<file path="config.mk">
export PLATFORM = asap7
export DESIGN_NAME = raw8_frame_writer
export DESIGN_NICKNAME = d
export VERILOG_FILES = /design/src/rtl/raw8_frame_writer.sv
export SDC_FILE = /design/constraint.sdc
export NUM_CORES = 1
export LEC_CHECK = 0
export BUFFER_PORTS_ARGS = -buffer_cell BUFx2_ASAP7_75t_R
export CELL_PAD_IN_SITES_DETAIL_PLACEMENT = 0
export CELL_PAD_IN_SITES_GLOBAL_PLACEMENT = 1
export CORE_MARGIN = 1.5
export CORE_UTILIZATION = 45
export CORNER = TC
export DETAILED_ROUTE_END_ITERATION = 16
export PLACE_DENSITY_LB_ADDON = 0.1
export SLEW_MARGIN = 20
export SYNTH_ARGS = -nofsm -noshare
export SYNTH_HDL_FRONTEND = slang
export SYNTH_SLANG_ARGS = --single-unit
</file>
<file path="constraint.sdc">
# times in ps, capacitances in fF
create_clock -name clk -period 540 [get_ports clk]
set_clock_uncertainty 5 [all_clocks]
set_input_delay 54 -clock clk [delete_from_list [all_inputs] [get_ports clk]]
set_output_delay 54 -clock clk [all_outputs]
set_load 10 [all_outputs]
</file>
<file path="src/rtl/raw8_frame_writer.sv">
// raw8_frame_writer
// Crops packed RAW8 words (four pixels per word) from the unpacker to a fixed
// H_WORDS x V_LINES window. It produces word-wide writes into a two-bank frame
// buffer and swaps the banks on each complete frame, so the read side always
// sees the last complete frame.
//
// Ports
//   clk            pixel/byte clock
//   reset          synchronous, active-high
//   raw            four RAW8 pixels, pixel 0 in [7:0]
//   raw_enable     word valid; high for the whole payload of a line
//   frame_start    single-cycle frame-start marker
//   frame_end      single-cycle frame-end marker
//   wr_en          buffer write strobe, one cycle after the accepted word
//   wr_addr        word address including bank offset
//   wr_data        registered copy of raw
//   write_bank     bank currently being filled
//   read_bank      bank holding the last complete frame (~write_bank)
//   frame_done     one-cycle pulse when a frame completes and banks swap
//   dropped_frames saturating count of aborted or short frames
//
// state    | meaning
// S_IDLE   | between frames; words are ignored until frame_start
// S_ACTIVE | frame in progress; words inside the window are written

module raw8_frame_writer #(
   parameter int H_WORDS    = 160,
   parameter int V_LINES    = 480,
   parameter int ADDR_WIDTH = 18
) (
   input  logic                  clk,
   input  logic                  reset,
   input  logic [31:0]           raw,
   input  logic                  raw_enable,
   input  logic                  frame_start,
   input  logic                  frame_end,
   output logic                  wr_en,
   output logic [ADDR_WIDTH-1:0] wr_addr,
   output logic [31:0]           wr_data,
   output logic                  write_bank,
   output logic                  read_bank,
   output logic                  frame_done,
   output logic [7:0]            dropped_frames
);

   localparam int X_W = $clog2(H_WORDS + 1);
   localparam int Y_W = $clog2(V_LINES + 1);
   localparam logic [X_W-1:0]        X_MAX      = X_W'(H_WORDS);
   localparam logic [Y_W-1:0]        Y_MAX      = Y_W'(V_LINES);
   localparam logic [ADDR_WIDTH-1:0] LINE_STEP  = ADDR_WIDTH'(H_WORDS);
   localparam logic [ADDR_WIDTH-1:0] BANK1_BASE = ADDR_WIDTH'(H_WORDS * V_LINES);

   typedef enum logic {S_IDLE, S_ACTIVE} state_t;

   state_t                state, state_n;
   logic [X_W-1:0]        x, x_n;
   logic [Y_W-1:0]        y, y_n;
   logic [ADDR_WIDTH-1:0] line_base, line_base_n;
   logic                  en_q;
   logic                  wr_en_n;
   logic [ADDR_WIDTH-1:0] wr_addr_n;
   logic [31:0]           wr_data_n;
   logic                  bank_n;
   logic                  done_n;
   logic                  drop_inc;
   logic                  restart;
   logic                  falling;
   logic [7:0]            dropped_n;

   always_comb begin
      state_n     = state;
      x_n         = x;
      y_n         = y;
      line_base_n = line_base;
      wr_en_n     = 1'b0;
      wr_addr_n   = wr_addr;
      wr_data_n   = wr_data;
      bank_n      = write_bank;
      done_n      = 1'b0;
      drop_inc    = 1'b0;
      restart     = 1'b0;
      falling     = en_q & ~raw_enable;

      case (state)
         S_IDLE: begin
            if (frame_start)
               restart = 1'b1;
         end
         S_ACTIVE: begin
            if (raw_enable && (x < X_MAX) && (y < Y_MAX)) begin
               wr_en_n   = 1'b1;
               wr_addr_n = line_base + ADDR_WIDTH'(x);
               wr_data_n = raw;
               x_n       = x + X_W'(1);
            end
            if (falling && (x != '0)) begin
               x_n         = '0;
               y_n         = y + Y_W'(1);
               line_base_n = line_base + LINE_STEP;
            end
            if (frame_end) begin
               // A line still open at frame_end (its last word coincides with
               // the marker) counts as finished; x is nonzero only while y < V_LINES.
               if ((y_n + Y_W'(x_n != '0)) >= Y_MAX) begin
                  bank_n = ~write_bank;
                  done_n = 1'b1;
               end else begin
                  drop_inc = 1'b1;
               end
               state_n = S_IDLE;
            end
            if (frame_start) begin
               restart = 1'b1;
               if (!frame_end)
                  drop_inc = 1'b1;
            end
         end
         default: state_n = S_IDLE;
      endcase

      // A new frame starts in the bank chosen after any same-cycle frame_end.
      if (restart) begin
         state_n     = S_ACTIVE;
         x_n         = '0;
         y_n         = '0;
         line_base_n = bank_n ? BANK1_BASE : '0;
      end

      dropped_n = (drop_inc && (dropped_frames != 8'hFF)) ? dropped_frames + 8'd1
                                                          : dropped_frames;
   end

   always_ff @(posedge clk) begin
      if (reset) begin
         state          <= S_IDLE;
         x              <= '0;
         y              <= '0;
         line_base      <= '0;
         en_q           <= 1'b0;
         wr_en          <= 1'b0;
         wr_addr        <= '0;
         wr_data        <= '0;
         write_bank     <= 1'b0;
         read_bank      <= 1'b1;
         frame_done     <= 1'b0;
         dropped_frames <= '0;
      end else begin
         state          <= state_n;
         x              <= x_n;
         y              <= y_n;
         line_base      <= line_base_n;
         en_q           <= raw_enable;
         wr_en          <= wr_en_n;
         wr_addr        <= wr_addr_n;
         wr_data        <= wr_data_n;
         write_bank     <= bank_n;
         read_bank      <= ~bank_n;
         frame_done     <= done_n;
         dropped_frames <= dropped_n;
      end
   end

endmodule
</file>
<file path="asap7_excerpts/config.mk">
# Some lines of asap7/config.mk
# A value set with ?= is a default, which the design's own settings replace.
export DONT_USE_CELLS          = *x1p*_ASAP7* *xp*_ASAP7*
export DONT_USE_CELLS          += SDF* ICG*
export IO_PLACER_H             ?= M4
export IO_PLACER_V             ?= M5
export MIN_ROUTING_LAYER       ?= M2
export MIN_CLK_ROUTING_LAYER   ?= M4
export MAX_ROUTING_LAYER       ?= M7
</file>
<file path="asap7_excerpts/tech.lef">
# Some lines of asap7/lef/asap7_tech_1x_201209.lef
LAYER M1
  TYPE ROUTING ;
  DIRECTION VERTICAL ;
  PITCH 0.036 ;
  WIDTH 0.018 ;
END M1
LAYER M2
  TYPE ROUTING ;
  DIRECTION HORIZONTAL ;
  WIDTH 0.018 ;
  PITCH 0.045 0.036 ;
END M2
LAYER M3
  TYPE ROUTING ;
  DIRECTION VERTICAL ;
  PITCH 0.036 ;
  WIDTH 0.018 ;
END M3
LAYER M4
  TYPE ROUTING ;
  DIRECTION HORIZONTAL ;
  PITCH 0.048 ;
  WIDTH 0.024 ;
END M4
LAYER M5
  TYPE ROUTING ;
  DIRECTION VERTICAL ;
  PITCH 0.048 ;
  WIDTH 0.024 ;
END M5
LAYER M6
  TYPE ROUTING ;
  DIRECTION HORIZONTAL ;
  PITCH 0.064 ;
  WIDTH 0.032 ;
END M6
LAYER M7
  TYPE ROUTING ;
  DIRECTION VERTICAL ;
  PITCH 0.064 ;
  WIDTH 0.032 ;
  TYPE ROUTING ;
  DIRECTION VERTICAL ;
END M7
# Some lines of asap7/lef/asap7sc7p5t_28_R_1x_220121a.lef
SITE asap7sc7p5t
  CLASS CORE ;
  SIZE 0.054 BY 0.270 ;
END asap7sc7p5t
</file>
<file path="asap7_excerpts/setRC.tcl">
# Some lines of asap7/setRC.tcl
# kohm/um and fF/um, for estimates until the routed wires are extracted.
set_layer_rc -layer M2 -resistance 4.62311E-02 -capacitance 1.84542E-01
set_layer_rc -layer M3 -resistance 3.63251E-02 -capacitance 1.53955E-01
set_layer_rc -layer M4 -resistance 2.03083E-02 -capacitance 1.89434E-01
set_layer_rc -layer M5 -resistance 1.93005E-02 -capacitance 1.71593E-01
set_layer_rc -layer M6 -resistance 1.18619E-02 -capacitance 1.76146E-01
set_layer_rc -layer M7 -resistance 1.25311E-02 -capacitance 1.47030E-01
set_wire_rc -signal -resistance 3.23151E-02 -capacitance 1.73323E-01
set_wire_rc -clock -resistance 5.13971E-02 -capacitance 1.44549E-01
</file>
<file path="asap7_excerpts/cells.lib">
/* Excerpt of the cell library that the flow read, with its values unchanged. Cells: for some kinds
   of gate, the type with the most instances after synthesis (run 1). Some cells of the worst setup
   path after synthesis (run 1) are included. Delay tables are given for some arcs of that path. Of
   an arc's conditions, only those that set its delay on the path are kept. Further tables are
   examples, with their first few index points only. Units and nominal conditions, the same in each
   file, are given once. Everything else is left out. */
/* asap7/lib/NLDM/asap7sc7p5t_AO_RVT_TT_nldm_211120.lib.gz */
library (asap7sc7p5t_AO_RVT_TT_nldm_211120) {
  delay_model : table_lookup;
  capacitive_load_unit (1,ff);
  leakage_power_unit : "1pW";
  time_unit : "1ps";
  voltage_unit : "1V";
  input_threshold_pct_fall : 50;
  input_threshold_pct_rise : 50;
  nom_temperature : 25;
  nom_voltage : 0.7;
  output_threshold_pct_fall : 50;
  output_threshold_pct_rise : 50;
  slew_lower_threshold_pct_fall : 10;
  slew_lower_threshold_pct_rise : 10;
  slew_upper_threshold_pct_fall : 90;
  slew_upper_threshold_pct_rise : 90;
  operating_conditions (PVT_0P7V_25C) {
    process : 1;
    temperature : 25;
    voltage : 0.7;
  }
  lu_table_template (delay_template_7x7_x1) {
    variable_1 : input_net_transition;
    variable_2 : total_output_net_capacitance;
  }
  cell (AO21x1_ASAP7_75t_R) {
    area : 0.08748;
    pin (Y) {
      direction : output;
      function : "(A1 * A2) + (B)";
      timing () {
        related_pin : "A2";
        timing_sense : positive_unate;
        timing_type : combinational;
        cell_rise (delay_template_7x7_x1) {
          index_1 ("5, 10, 20, 40, 80, 160, 320");
          index_2 ("0.72, 1.44, 2.88, 5.76, 11.52, 23.04, 46.08");
          values ( \
            "16.8038, 20.1051, 26.1078, 37.6107, 60.3662, 105.754, 196.461", \
            "18.3292, 21.6238, 27.6304, 39.1432, 61.905, 107.305, 198.041", \
            "21.2231, 24.5057, 30.5382, 42.0399, 64.8235, 110.225, 200.943", \
            "25.2341, 28.6033, 34.7902, 46.37, 69.168, 114.581, 205.303", \
            "30.7877, 34.2057, 40.339, 51.9906, 75.0325, 120.461, 211.18", \
            "38.0617, 41.5957, 47.7751, 59.34, 82.2048, 127.989, 218.891", \
            "47.2921, 51.3045, 57.6855, 69.2553, 92.0466, 137.555, 229.176" \
          );
        }
      }
    }
    pin (A1) {
      direction : input;
      capacitance : 0.556025;
      rise_capacitance : 0.556025;
      fall_capacitance : 0.547479;
    }
    pin (A2) {
      direction : input;
      capacitance : 0.57002;
      rise_capacitance : 0.57002;
      fall_capacitance : 0.56961;
    }
    pin (B) {
      direction : input;
      capacitance : 0.570737;
      rise_capacitance : 0.56451;
      fall_capacitance : 0.570737;
    }
  }
}
/* asap7/lib/NLDM/asap7sc7p5t_INVBUF_RVT_TT_nldm_220122.lib.gz */
library (asap7sc7p5t_INVBUF_RVT_TT_nldm_211120) {
  cell (INVx1_ASAP7_75t_R) {
    area : 0.04374;
    leakage_power () {
      value : 51.1588;
    }
    pin (Y) {
      direction : output;
      function : "!A";
    }
    pin (A) {
      direction : input;
      capacitance : 0.619928;
      rise_capacitance : 0.619928;
      fall_capacitance : 0.619647;
    }
  }
}
/* asap7/lib/NLDM/asap7sc7p5t_OA_RVT_TT_nldm_211120.lib.gz */
library (asap7sc7p5t_OA_RVT_TT_nldm_211120) {
  power_lut_template (power_template_7x7_x1) {
    variable_1 : input_transition_time;
    variable_2 : total_output_net_capacitance;
  }
  cell (OA211x2_ASAP7_75t_R) {
    area : 0.11664;
    leakage_power () {
      value : 158.446;
    }
    pin (Y) {
      direction : output;
      function : "(A1 * B * C) + (A2 * B * C)";
      internal_power () {
        related_pin : "C";
        when : "(!A1 * A2 * B)";
        rise_power (power_template_7x7_x1) {
          index_1 ("5, 10, 20");
          index_2 ("1.44, 2.88, 5.76");
          values ( \
            "0.182451, 0.188444, 0.196101", \
            "0.18054, 0.186668, 0.194851", \
            "0.179179, 0.184837, 0.192528" \
          );
        }
      }
    }
    pin (A1) {
      direction : input;
      capacitance : 0.488092;
      rise_capacitance : 0.483123;
      fall_capacitance : 0.488092;
    }
    pin (A2) {
      direction : input;
      capacitance : 0.516908;
      rise_capacitance : 0.516651;
      fall_capacitance : 0.516908;
    }
    pin (B) {
      direction : input;
      capacitance : 0.393812;
      rise_capacitance : 0.393812;
      fall_capacitance : 0.387549;
    }
    pin (C) {
      direction : input;
      capacitance : 0.404454;
      rise_capacitance : 0.404454;
      fall_capacitance : 0.395856;
    }
  }
}
/* asap7/lib/NLDM/asap7sc7p5t_SEQ_RVT_TT_nldm_220123.lib */
library (asap7sc7p5t_SEQ_RVT_TT_nldm_220123) {
  power_lut_template (passive_power_template_7x1) {
    variable_1 : input_transition_time;
  }
  cell (DFFHQNx1_ASAP7_75t_R) {
    area : 0.2916;
    leakage_power () {
      value : 229.737;
    }
    pin (QN) {
      direction : output;
      function : "IQN";
    }
    pin (CLK) {
      direction : input;
      capacitance : 0.474736;
      rise_capacitance : 0.474467;
      fall_capacitance : 0.474736;
      internal_power () {
        when : "(!D * !QN)";
        fall_power (passive_power_template_7x1) {
          index_1 ("5, 10");
          values ( \
            "0.573837, 0.570405" \
          );
        }
      }
    }
    pin (D) {
      direction : input;
      capacitance : 0.558822;
      rise_capacitance : 0.558822;
      fall_capacitance : 0.555706;
    }
    ff (IQN,IQNN) {
      clocked_on : "CLK";
      next_state : "!D";
    }
  }
}
/* asap7/lib/NLDM/asap7sc7p5t_SIMPLE_RVT_TT_nldm_211120.lib.gz */
library (asap7sc7p5t_SIMPLE_RVT_TT_nldm_211120) {
  lu_table_template (delay_template_7x7_x1) {
    variable_1 : input_net_transition;
    variable_2 : total_output_net_capacitance;
  }
  cell (NAND2x1_ASAP7_75t_R) {
    area : 0.08748;
    leakage_power () {
      value : 91.2355;
    }
    pin (Y) {
      direction : output;
      function : "(!A) + (!B)";
    }
    pin (A) {
      direction : input;
      capacitance : 0.990183;
      rise_capacitance : 0.990183;
      fall_capacitance : 0.953971;
    }
    pin (B) {
      direction : input;
      capacitance : 0.990331;
      rise_capacitance : 0.988843;
      fall_capacitance : 0.990331;
    }
  }
  cell (OR2x2_ASAP7_75t_R) {
    area : 0.08748;
    pin (Y) {
      direction : output;
      function : "(A) + (B)";
      timing () {
        related_pin : "B";
        timing_sense : positive_unate;
        timing_type : combinational;
        cell_fall (delay_template_7x7_x1) {
          index_1 ("5, 10, 20, 40, 80, 160, 320");
          index_2 ("1.44, 2.88, 5.76, 11.52, 23.04, 46.08, 92.16");
          values ( \
            "22.7402, 26.1801, 31.8515, 41.8772, 60.9155, 98.477, 173.418", \
            "24.0987, 27.5225, 33.2169, 43.2571, 62.3079, 99.8879, 174.817", \
            "27.3217, 30.7461, 36.4453, 46.491, 65.5452, 103.114, 178.033", \
            "33.2661, 36.7419, 42.4701, 52.54, 71.5134, 109.112, 184.046", \
            "41.655, 45.286, 51.1951, 61.4608, 80.6826, 118.15, 193.069", \
            "53.1033, 57.0376, 63.2255, 73.6393, 92.5639, 130.781, 205.428", \
            "68.0405, 72.4828, 79.3239, 90.0236, 109.318, 146.76, 221.716" \
          );
        }
      }
    }
    pin (A) {
      direction : input;
      capacitance : 0.506717;
      rise_capacitance : 0.495458;
      fall_capacitance : 0.506717;
    }
    pin (B) {
      direction : input;
      capacitance : 0.520764;
      rise_capacitance : 0.520764;
      fall_capacitance : 0.519559;
    }
  }
  cell (OR3x1_ASAP7_75t_R) {
    area : 0.08748;
    leakage_power () {
      value : 98.7865;
    }
    pin (Y) {
      direction : output;
      function : "(A) + (B) + (C)";
    }
    pin (A) {
      direction : input;
      capacitance : 0.591509;
      rise_capacitance : 0.591509;
      fall_capacitance : 0.589412;
    }
    pin (B) {
      direction : input;
      capacitance : 0.553062;
      rise_capacitance : 0.541743;
      fall_capacitance : 0.553062;
    }
    pin (C) {
      direction : input;
      capacitance : 0.553348;
      rise_capacitance : 0.540973;
      fall_capacitance : 0.553348;
    }
  }
  cell (XOR2x2_ASAP7_75t_R) {
    area : 0.16038;
    pin (Y) {
      direction : output;
      function : "(A * !B) + (!A * B)";
      timing () {
        related_pin : "B";
        timing_sense : negative_unate;
        timing_type : combinational;
        when : "A";
        cell_rise (delay_template_7x7_x1) {
          index_1 ("5, 10, 20, 40, 80, 160, 320");
          index_2 ("1.44, 2.88, 5.76, 11.52, 23.04, 46.08, 92.16");
          values ( \
            "32.5345, 36.3248, 42.84, 54.7157, 77.7193, 123.356, 214.509", \
            "34.2749, 38.0655, 44.5554, 56.4433, 79.4343, 125.095, 216.234", \
            "37.7394, 41.5295, 48.0387, 59.902, 82.9035, 128.555, 219.702", \
            "43.6157, 47.4716, 53.9766, 65.8144, 88.7999, 134.452, 225.6", \
            "52.0016, 55.7896, 62.2897, 74.1808, 97.1982, 142.854, 233.986", \
            "63.9462, 67.7605, 74.2719, 86.1931, 109.219, 154.952, 246.014", \
            "81.2097, 85.0174, 91.5746, 103.507, 126.559, 172.199, 263.328" \
          );
        }
      }
    }
    pin (A) {
      direction : input;
      capacitance : 0.920837;
      rise_capacitance : 0.839147;
      fall_capacitance : 0.920837;
    }
    pin (B) {
      direction : input;
      capacitance : 0.972031;
      rise_capacitance : 0.972031;
      fall_capacitance : 0.964337;
    }
  }
}
</file>
# Word level (Yosys, flattened, before mapping)
# Index checks and enable logic that the tools add are counted.
# word_totals
out_inout_bits	62
wordCells	64
ff_bits	99
# classes
muxes	23
bitwise	6
n_reduce_logical	13
magnitude_cmp	3
n_addsub	6
n_eq_ne	1
# ops
op	count
18-bit two-way mux	3
8-bit two-way mux	3
18-bit by 8-bit adder with 18-bit output	1
18-bit by 8-bit adder with 18-bit output (second input constant)	1
9-bit two-way mux	2
17-bit two-way mux	1
8-bit by 1-bit adder with 8-bit output (second input constant)	2
8-bit nonzero test	2
1-bit two-way mux	14
9-bit by 1-bit adder with 9-bit output	1
9-bit by 1-bit adder with 9-bit output (second input constant)	1
9-bit >= comparator (second input constant)	1
9-bit less-than comparator (second input constant)	1
8-bit less-than comparator (second input constant)	1
8-bit != test (second input constant)	1
1-bit NOT	5
1-bit logical AND	4
2-bit AND reduction	2
2-bit nonzero test	2
2-bit OR reduction	2
3-bit OR reduction	1
1-bit AND	1

# Depth between registers and ports, before layout
# Gate-level depths: netlist (run 1).
# depth
ltp_word	15
depth_mapped	11

# Worst setup path before layout (run 1)
# Ideal clock, no wire load.
# synth_path
kind	register to register
start	register line_base[5]
end	register wr_addr[13]
arrival_time_ps	364.9
stages_incl_launch_ff	12
setup_slack_ps	152.9
required_ps	517.8
period_less_slack_ps	387.1
path_cell_list	DFFHQNx1 BUFx2 OR2x2 MAJx2 INVx1 FAx1 OR3x1 OR3x1 OR2x2 XOR2x2 AO21x1 AND2x2
# synth_via
elab_chain_cells	1
# synth_lines
element	line_no	text
start: declaration	58	logic [ADDR_WIDTH-1:0] line_base, line_base_n;
start signal: assignment	151	line_base <= line_base_n;
18-bit by 8-bit adder with 18-bit output	92	wr_addr_n = line_base + ADDR_WIDTH'(x);
end signal: assignment	154	wr_addr <= wr_addr_n;
end: declaration	38	output logic [ADDR_WIDTH-1:0] wr_addr,
# No other way between the ends.
# A chain may end at the register's enable or synchronous reset.

# Final worst setup path (run 1)
# layout_path
start	register y[6]
end	register wr_data[29]
# layout_via
elab_chain_cells	3
# layout_lines
element	line_no	text
start: declaration	57	logic [Y_W-1:0] y, y_n;
start signal: assignment	150	y <= y_n;
9-bit less-than comparator	90	if (raw_enable && (x < X_MAX) && (y < Y_MAX)) begin
1-bit logical AND	90	
2-bit AND reduction (no source line)	-	
end signal: assignment	155	wr_data <= wr_data_n;
end: declaration	39	output logic [31:0] wr_data,
# No other way between the ends.

# The excerpt's cells in the synthesized netlist (run 1)
# synth_cells_by_type
cell	count	area_um2
DFFHQNx1	94	27.410
INVx1	85	3.718
OR3x1	60	5.249
OA211x2	52	6.065
NAND2x1	27	2.362
AO21x1	19	1.662
OR2x2	11	0.962
XOR2x2	10	1.604
other types (29)	171	17.817
all cells	529	66.849

# Cell delays on the worst setup path before layout (run 1)
# Ideal clock, no wire load.
# synth_path_start
kind	register to register
launch_clock_arrival_ps	0.0
# synth_arcs
cell	pins	edge_in_out	input_transition_ps	load_fF	cell_delay_ps
DFFHQNx1	CLK to QN	rise to fall	0.0	0.53	42.3
BUFx2	A to Y	fall to fall	17.1	5.20	30.0
OR2x2	A to Y	fall to fall	21.9	1.93	28.9
MAJx2	C to Y	fall to fall	12.9	0.62	27.5
INVx1	A to Y	fall to rise	10.4	1.49	12.0
FAx1	CI to CON	rise to fall	16.0	2.47	28.0
OR3x1	C to Y	fall to fall	45.8	3.01	45.7
OR3x1	C to Y	fall to fall	27.5	4.11	46.5
OR2x2	B to Y	fall to fall	34.4	2.46	34.0
XOR2x2	B to Y	fall to rise	15.4	0.57	33.9
AO21x1	A2 to Y	rise to rise	9.7	0.53	17.4
AND2x2	B to Y	rise to rise	9.8	0.56	18.8
# synth_path_end
arrival_time_ps	364.9
required_ps	517.8
setup_slack_ps	152.9

==> results of run 1 <==
-- Yosys cell counts, drive strengths merged --
master | instances | share of area
AND2 | 26 | 0.034
AOI21 | 11 | 0.019
NAND3 | 3 | 0.0072
XOR2 | 11 | 0.027
OR2 | 12 | 0.016
NOR2 | 11 | 0.014
OAI21 | 12 | 0.021
AO21 | 21 | 0.028
BUF | 30 | 0.035
MAJ | 1 | 0.0020
AND3 | 22 | 0.029
AOI221 | 1 | 0.0031
INV | 85 | 0.056
DFFHQN | 94 | 0.41
AO22 | 1 | 0.0020
OR5 | 2 | 0.0035
NAND2 | 27 | 0.035
OR4 | 6 | 0.0094
OA21 | 15 | 0.023
OA211 | 52 | 0.091
AND4 | 7 | 0.011
XNOR2 | 11 | 0.027
OR3 | 60 | 0.079
AOI211 | 3 | 0.0079
OAI22 | 1 | 0.0022
FA | 1 | 0.0031
AO32 | 1 | 0.0017
AND5 | 1 | 0.0017
NOR3 | 1 | 0.0024
-- how the worst max path moves through the flow --
stage / from / to / slack [ps]
4_1_cts: y[6]$_SDFFE_PP0P_ / wr_data[29]$_SDFFE_PP0P_ / 108
5_1_grt: y[6]$_SDFFE_PP0P_ / wr_data[26]$_SDFFE_PP0P_ / 88
6_report: y[6]$_SDFFE_PP0P_ / wr_data[29]$_SDFFE_PP0P_ / 111
3_5_place_dp: y[6]$_SDFFE_PP0P_ / wr_data[28]$_SDFFE_PP0P_ / 113
2_1_floorplan: line_base[5]$_SDFFE_PP0P_ / wr_addr[13]$_SDFFE_PP0P_ / 153
3_3_place_gp: y[6]$_SDFFE_PP0P_ / wr_data[30]$_SDFFE_PP0P_ / 116
-- layout make-up --
cell class	count	area (um^2)
tap	88	2.57
clock buffer	12	1.91
clock inverter	4	0.569
sequential	94	27.4
timing repair buffer	102	7.49
inverter	85	3.72
fill	823	67.3
multi-input combinational	320	33.4
-- registers in the layout (all words and copies together) (netlist names), 8 cells and up --
register        cells
wr_data            32
wr_addr            18
line_base          13
y                   9
dropped_frames      8
x                   8
-- power groups by stage --
stage          Clock (mW)  Combinational (mW)  Sequential (mW)
6_report            0.149              0.0619            0.216
5_1_grt             0.158              0.0645            0.217
4_1_cts             0.152              0.0624            0.216
3_5_place_dp            0              0.0622            0.225
3_3_place_gp            0              0.0622            0.225
2_1_floorplan           0              0.0495            0.225
-- through the flow --
step	utilization	total power, mW	cell area, um^2
final	0.534	0.427	77.0
after global routing	0.534	0.439	77.0
after CTS	0.534	0.430	77.0
after detailed placement	0.517	0.288	74.6
after global placement	0.517	0.287	74.6
after floorplan	-	0.274	66.8
-- metal layers --
layer,up-vias,share of wire
M7,-,0
M6,0,0
M5,0,0.039
M4,57,0.068
M3,238,0.45
M2,2581,0.45
M1,1936,-
-- cell families (layout without fill, tap and decap cells) --
logic type,count (synthesis),count (layout),synth area share
buffers and inverters,115,203,0.0907
flip-flops,94,94,0.410
AO/OA/AOI/OAI,118,118,0.198
XOR/XNOR,22,22,0.0532
adder cells (fa/ha/maj),2,2,0.00502
AND/OR/NAND/NOR,178,178,0.243
-- worst max-delay path, cell delays in order (launching register included) --
cell      delay, ps
DFFHQNx1         77
OR4x1            54
NAND3x1          27
BUFx3            54
NOR2x1           92
BUFx3            63
OA211x2          42
==> out/metrics.cfg, run 1 <==
[timing]
hold_viol=0
worstMarginPinSlew_ps=175
setup_violations=0
min_period_ps=429
fmax_mhz=2330
finalSetupTns_ps=0
period_share=0.795
slew-limit-headroom=0.454
finalMaxSlewViolations=0
fin_hold_ws_ps=8.11
grt_setup_unrepaired=no
worst_slack_ps=111

[worst_setup_path]
cp_max_fo=40
reg2regPathDepth=6
crit_path_end_kind=register
r2r-start=y[6]$_SDFFE_PP0P_
timing.rr.end=wr_data[29]$_SDFFE_PP0P_
path_class=reg2reg
cp-start-kind=register
worst_ep_required_time_ps=597
worst_ep_arrival_time_ps=486
rrSetupSlack_ps=111

[global_route]
grt_busiest_layer=M2
grt_pass1_wl_um=2140
grt_pass1_vias=4377
grt_max_degree=59
grt_usage=0.0710
grt.m2_usage=0.173
grt_overflow=0
grt_util_m4=0.0160
grtUsagem3=0.132

[synthesis]
synthesis.area_um2=66.8
syn_inst=529
syn_nets=567
ys_seq_area_frac=0.410
synth-seq-cells=94
ys_warn_count=1
syn_area_per_cell_um2=0.126
synthDistinctLibCells=37

[routing]
dr_wl_m3_um=597
post_drt_wl_per_cell_um=1.90
drtPass1Iterations=6
ant_nets=0
num_vias=4812
m4_length_um=91
vias_per_cell=6.83
drcViolationCount=0
m2_length_um=596
drtIter0Drc=113
wl_um=1340

[die]
fp.dieH_um=15.2
start_util=0.463
coreArea_um2=144
fp.dieW_um=15.2
ioPinCount=99
die-area_um2=231
fp-row-count=44

[power]
ir_drop_uv=2150
p_int_mw=0.308
switching_share=0.280
clockPowerShare=0.349
p_seq_frac=0.506
p_leak_nw=73.6
combPwrFrac=0.145
p_per_area_mw_per_mm2=5550
p_sw_mw=0.120

[min_path]
hold_path_depth=2
worstHoldStart=frame_start
min_path_type=in2reg
holdPathEnd=line_base[16]$_SDFFE_PP0P_

[final_layout]
final_common_cell=BUFx2
nets=650
area_delta_synth_final_pct=15.2
diodes=0
instances_no_fill=705
layout_common_cells=98 x BUFx2, 94 x DFFHQNx1, 85 x INVx1, 60 x OR3x1, 52 x OA211x2
drive_above_1_share=0.404

[clocking]
cts_setup_buffers=0
cts_num_sinks=94
cts_root_buffer=BUFx4
clock_path_buffers=2
htreeDepth=3
clk_pin_slew_ps=29
insertion_delay_ps=66
tritoncts=done
cts_resized=0
cts_buffers=9
ctsHoldBuffers=0

[placed_design]
portBuffers=98
place_hpwl_um=980
dp.cells=689
routabilityCongestion=0.538
dp_slack_ps=113

[run_status]
outcome=complete, no violations

[run]
cap_viol_max_count=0

No activity file was read; power rests on OpenSTA's default activity.
==> run 2, diff against run 1 <==
- ABC_AREA: not set -> 1
- CORE_UTILIZATION: 45 -> 40
- clock period: 540 -> 390 ps (I/O delays scaled with it)
==> run 2 against run 1 <==
Against the previous run: via count increased by 13%; core utilization fell by 1.6 points; combinational power up 110%; sequential share of layout area shrank 6.0 points; register-to-register slack worse by 110 ps; routed wire length increased by 13%; fmax grew 11%; final cell count is 25% higher; critical path type unchanged; largest cell class unchanged; highest routed layer unchanged.
==> out/metrics.cfg, run 2 <==
[run_status]
outcome=complete, no violations

[final_layout]
final_common_cell=BUFx2
area_delta_synth_final_pct=25.1
fin_util=0.517  ; -0.0163
nets=816  ; +26%
diodes=0  ; unchanged
layout_common_cells=151 x BUFx2, 113 x INVx1, 91 x DFFHQNx1, 86 x OA21x2, 40 x NAND2x1
largest_reg_flops=32  ; unchanged
drive_above_1_share=0.496  ; +0.0920
instances_no_fill=879  ; +25%
top_regs=wr_data: 32 flops, wr_addr: 18 flops, line_base: 13 flops
nFillCells=960  ; +17%
top_register=wr_data

[routing]
vias_per_cell=6.19  ; -9.4%
drcViolationCount=0  ; unchanged
drtIter0Drc=54  ; -52%
ant_nets=0  ; unchanged
post_drt_wl_per_cell_um=1.72  ; -9.5%
drtPass1Iterations=2  ; -4
num_vias=5438  ; +13%
wl_um=1510  ; +13%

[clocking]
cts_root_buffer=BUFx4
cts_num_sinks=94  ; unchanged
insertion_delay_ps=67  ; about the same
tritoncts=done
htreeDepth=3  ; unchanged
clk_pin_slew_ps=30  ; about the same
clock_path_buffers=2  ; unchanged
cts_buffers=9  ; unchanged

[power]
p_per_area_mw_per_mm2=7100  ; +28%
ir_drop_uv=2080  ; -3.0%
p_leak_nw=92.2  ; +25%

[min_path]
hold_path_depth=3  ; +1
min_path_type=in2reg

[synthesis]
syn_area_per_cell_um2=0.124  ; -2.0%
yosys.area.top_type_share=0.370  ; -0.0404
synth_ff_type=DFFHQNx1
synthDistinctLibCells=35  ; -5.4%
synth-async-reset-ratio=0  ; unchanged
synthesis.area_um2=74.2  ; +11%
synth-seq-cells=94  ; unchanged
synth_commonest_cells=114 x INVx1, 94 x DFFHQNx1, 86 x OA21x2
syn_inst=599  ; +13%
ys_warn_count=1  ; unchanged
ys_seq_area_frac=0.370  ; -0.0404
syn_nets=637  ; +12%
synth_area_leader_cell=DFFHQNx1
yosys.cell_count.top_type=INVx1
synth_area_leaders=DFFHQNx1 37%, OA21x2 12%, INVx1 6.7%, XOR2x2 5.2%, AOI21x1 5.2%

[timing]
fmax_mhz=2580  ; +11%
slew-limit-headroom=0.719  ; +0.265
worstMarginPinSlew_ps=90.0  ; -84.9 ps
hold_viol=0  ; unchanged
setup_violations=0  ; unchanged
min_period_ps=388  ; -41.7 ps
grt_setup_unrepaired=yes
finalMaxSlewViolations=0  ; unchanged
period_share=0.994  ; +0.199
fin_hold_ws_ps=5.03  ; -3.07 ps

[global_route]
grt_pass1_vias=5004  ; +14%
grt_pass1_wl_um=2450  ; +15%
grt_overflow=0  ; unchanged
grt_max_degree=52  ; -12%
grt_usage=0.0668  ; -0.00428

[placed_design]
routabilityCongestion=0.522  ; -3.0%
place_hpwl_um=1120  ; +14%
dp.cells=803  ; +17%
portBuffers=98  ; unchanged

[worst_setup_path]
cp-start-kind=register
cp_max_fo=8  ; -80%
worst_ep_arrival_time_ps=437  ; -49 ps
worst_ep_required_time_ps=439  ; -158 ps
reg2regPathDepth=18  ; +12
path_class=reg2reg
crit_path_end_kind=register

[run]
cap_viol_max_count=0  ; unchanged

[die]
die-area_um2=276  ; +20%
fp.dieH_um=16.6  ; +9.4%
fp.dieW_um=16.6  ; +9.4%
fp-row-count=49  ; +11%
start_util=0.414  ; -0.0496
coreArea_um2=179  ; +24%
ioPinCount=99  ; unchanged

run 2: power breakdown:
| part | leakage (nW) | switching [mW] | internal [mW] | total, mW |
|---|---|---|---|---|
| sequential | 21.0 | 0.00533 | 0.298 | 0.303 |
| combinational | 67.7 | 0.0801 | 0.0530 | 0.133 |
| clock | 3.45 | 0.101 | 0.121 | 0.222 |
| total | 92.2 | 0.186 | 0.472 | 0.659 |
run 2: worst paths after layout:
| path | startpoint | end | slack (ps) |
|---|---|---|---|
| hold reg to reg | wr_addr[4]$_SDFFE_PP0P_ | wr_addr[4]$_SDFFE_PP0P_ | 47 |
| setup / recovery | x[7]$_SDFFE_PP0P_ | dropped_frames[0]$_SDFFE_PP0P_ | 2 |
| hold / removal | raw[24] | wr_data[24]$_SDFFE_PP0P_ | 5 |
| setup reg to reg | x[7]$_SDFFE_PP0P_ | dropped_frames[0]$_SDFFE_PP0P_ | 2 |
run 2: cell families (layout without fill, tap and decap cells):
kind of cell,Yosys count,after routing,synth area share
AOI/OAI and AO/OA,192,192,0.277
and+or+nand+nor,137,137,0.188
xor gates and xnor gates,25,25,0.0541
DFF,94,94,0.370
adders and majority gates,2,2,0.00452
buffers and inverters,149,331,0.107
run 2: final cells by class:
type                    instances  area [um^2]  share of cell area
multi-input cells             356         39.1               0.422
flip-flops and latches         94         27.5               0.296
repair buffers                196         15.4               0.166
inverters                     121         5.53              0.0596
well taps                      98         2.86              0.0308
clock buffers                  12         2.23              0.0240
clock inverters                 2        0.190             0.00204
run 2: repair_timing:
action                                 CTS  global route
setup buffers                            2             7
pin swaps                               16            15
setup endpoints to repair                7            15
cloned                                   0             0
hold buffers                            33            20
endpoints found under the hold margin   33            20
gates resized for setup                  1             5
run 2: layer usage:
metal	GRT usage	wire, um
M7	0	0
M6	0	0
M5	0.0191	50
M4	0.0179	93
M3	0.121	668
M2	0.168	698
run 2: critical path: stages (launching register included):
cell and delay [ps]:
DFFHQNx2 72, BUFx6f 26, INVx8 7, AOI21x1 14, NAND2x2 30, NOR2x2 19
NOR2x2 14, OAI21x1 14, INVx2 11, NOR2x2 12, INVx2 9, OAI21x1 16
NAND2x2 16, INVx2 10, NOR2x2 15, NOR2x2 17, NAND2x2 31, OAI21x1 20
NOR2x2 13
run 2: per-stage QoR:
step	TNS, ps	power, mW	setup WS (ps)	cell area (um^2)
final	0	0.659	2.20	92.8
after CTS	-26.3	0.660	-4.35	90.3
after detailed placement	-6.73	0.439	-3.25	85.3
after floorplan	-82.2	0.414	-16.8	74.2
after global placement	-0.239	0.439	-0.239	85.3
after global routing	-166	0.677	-16.6	92.8
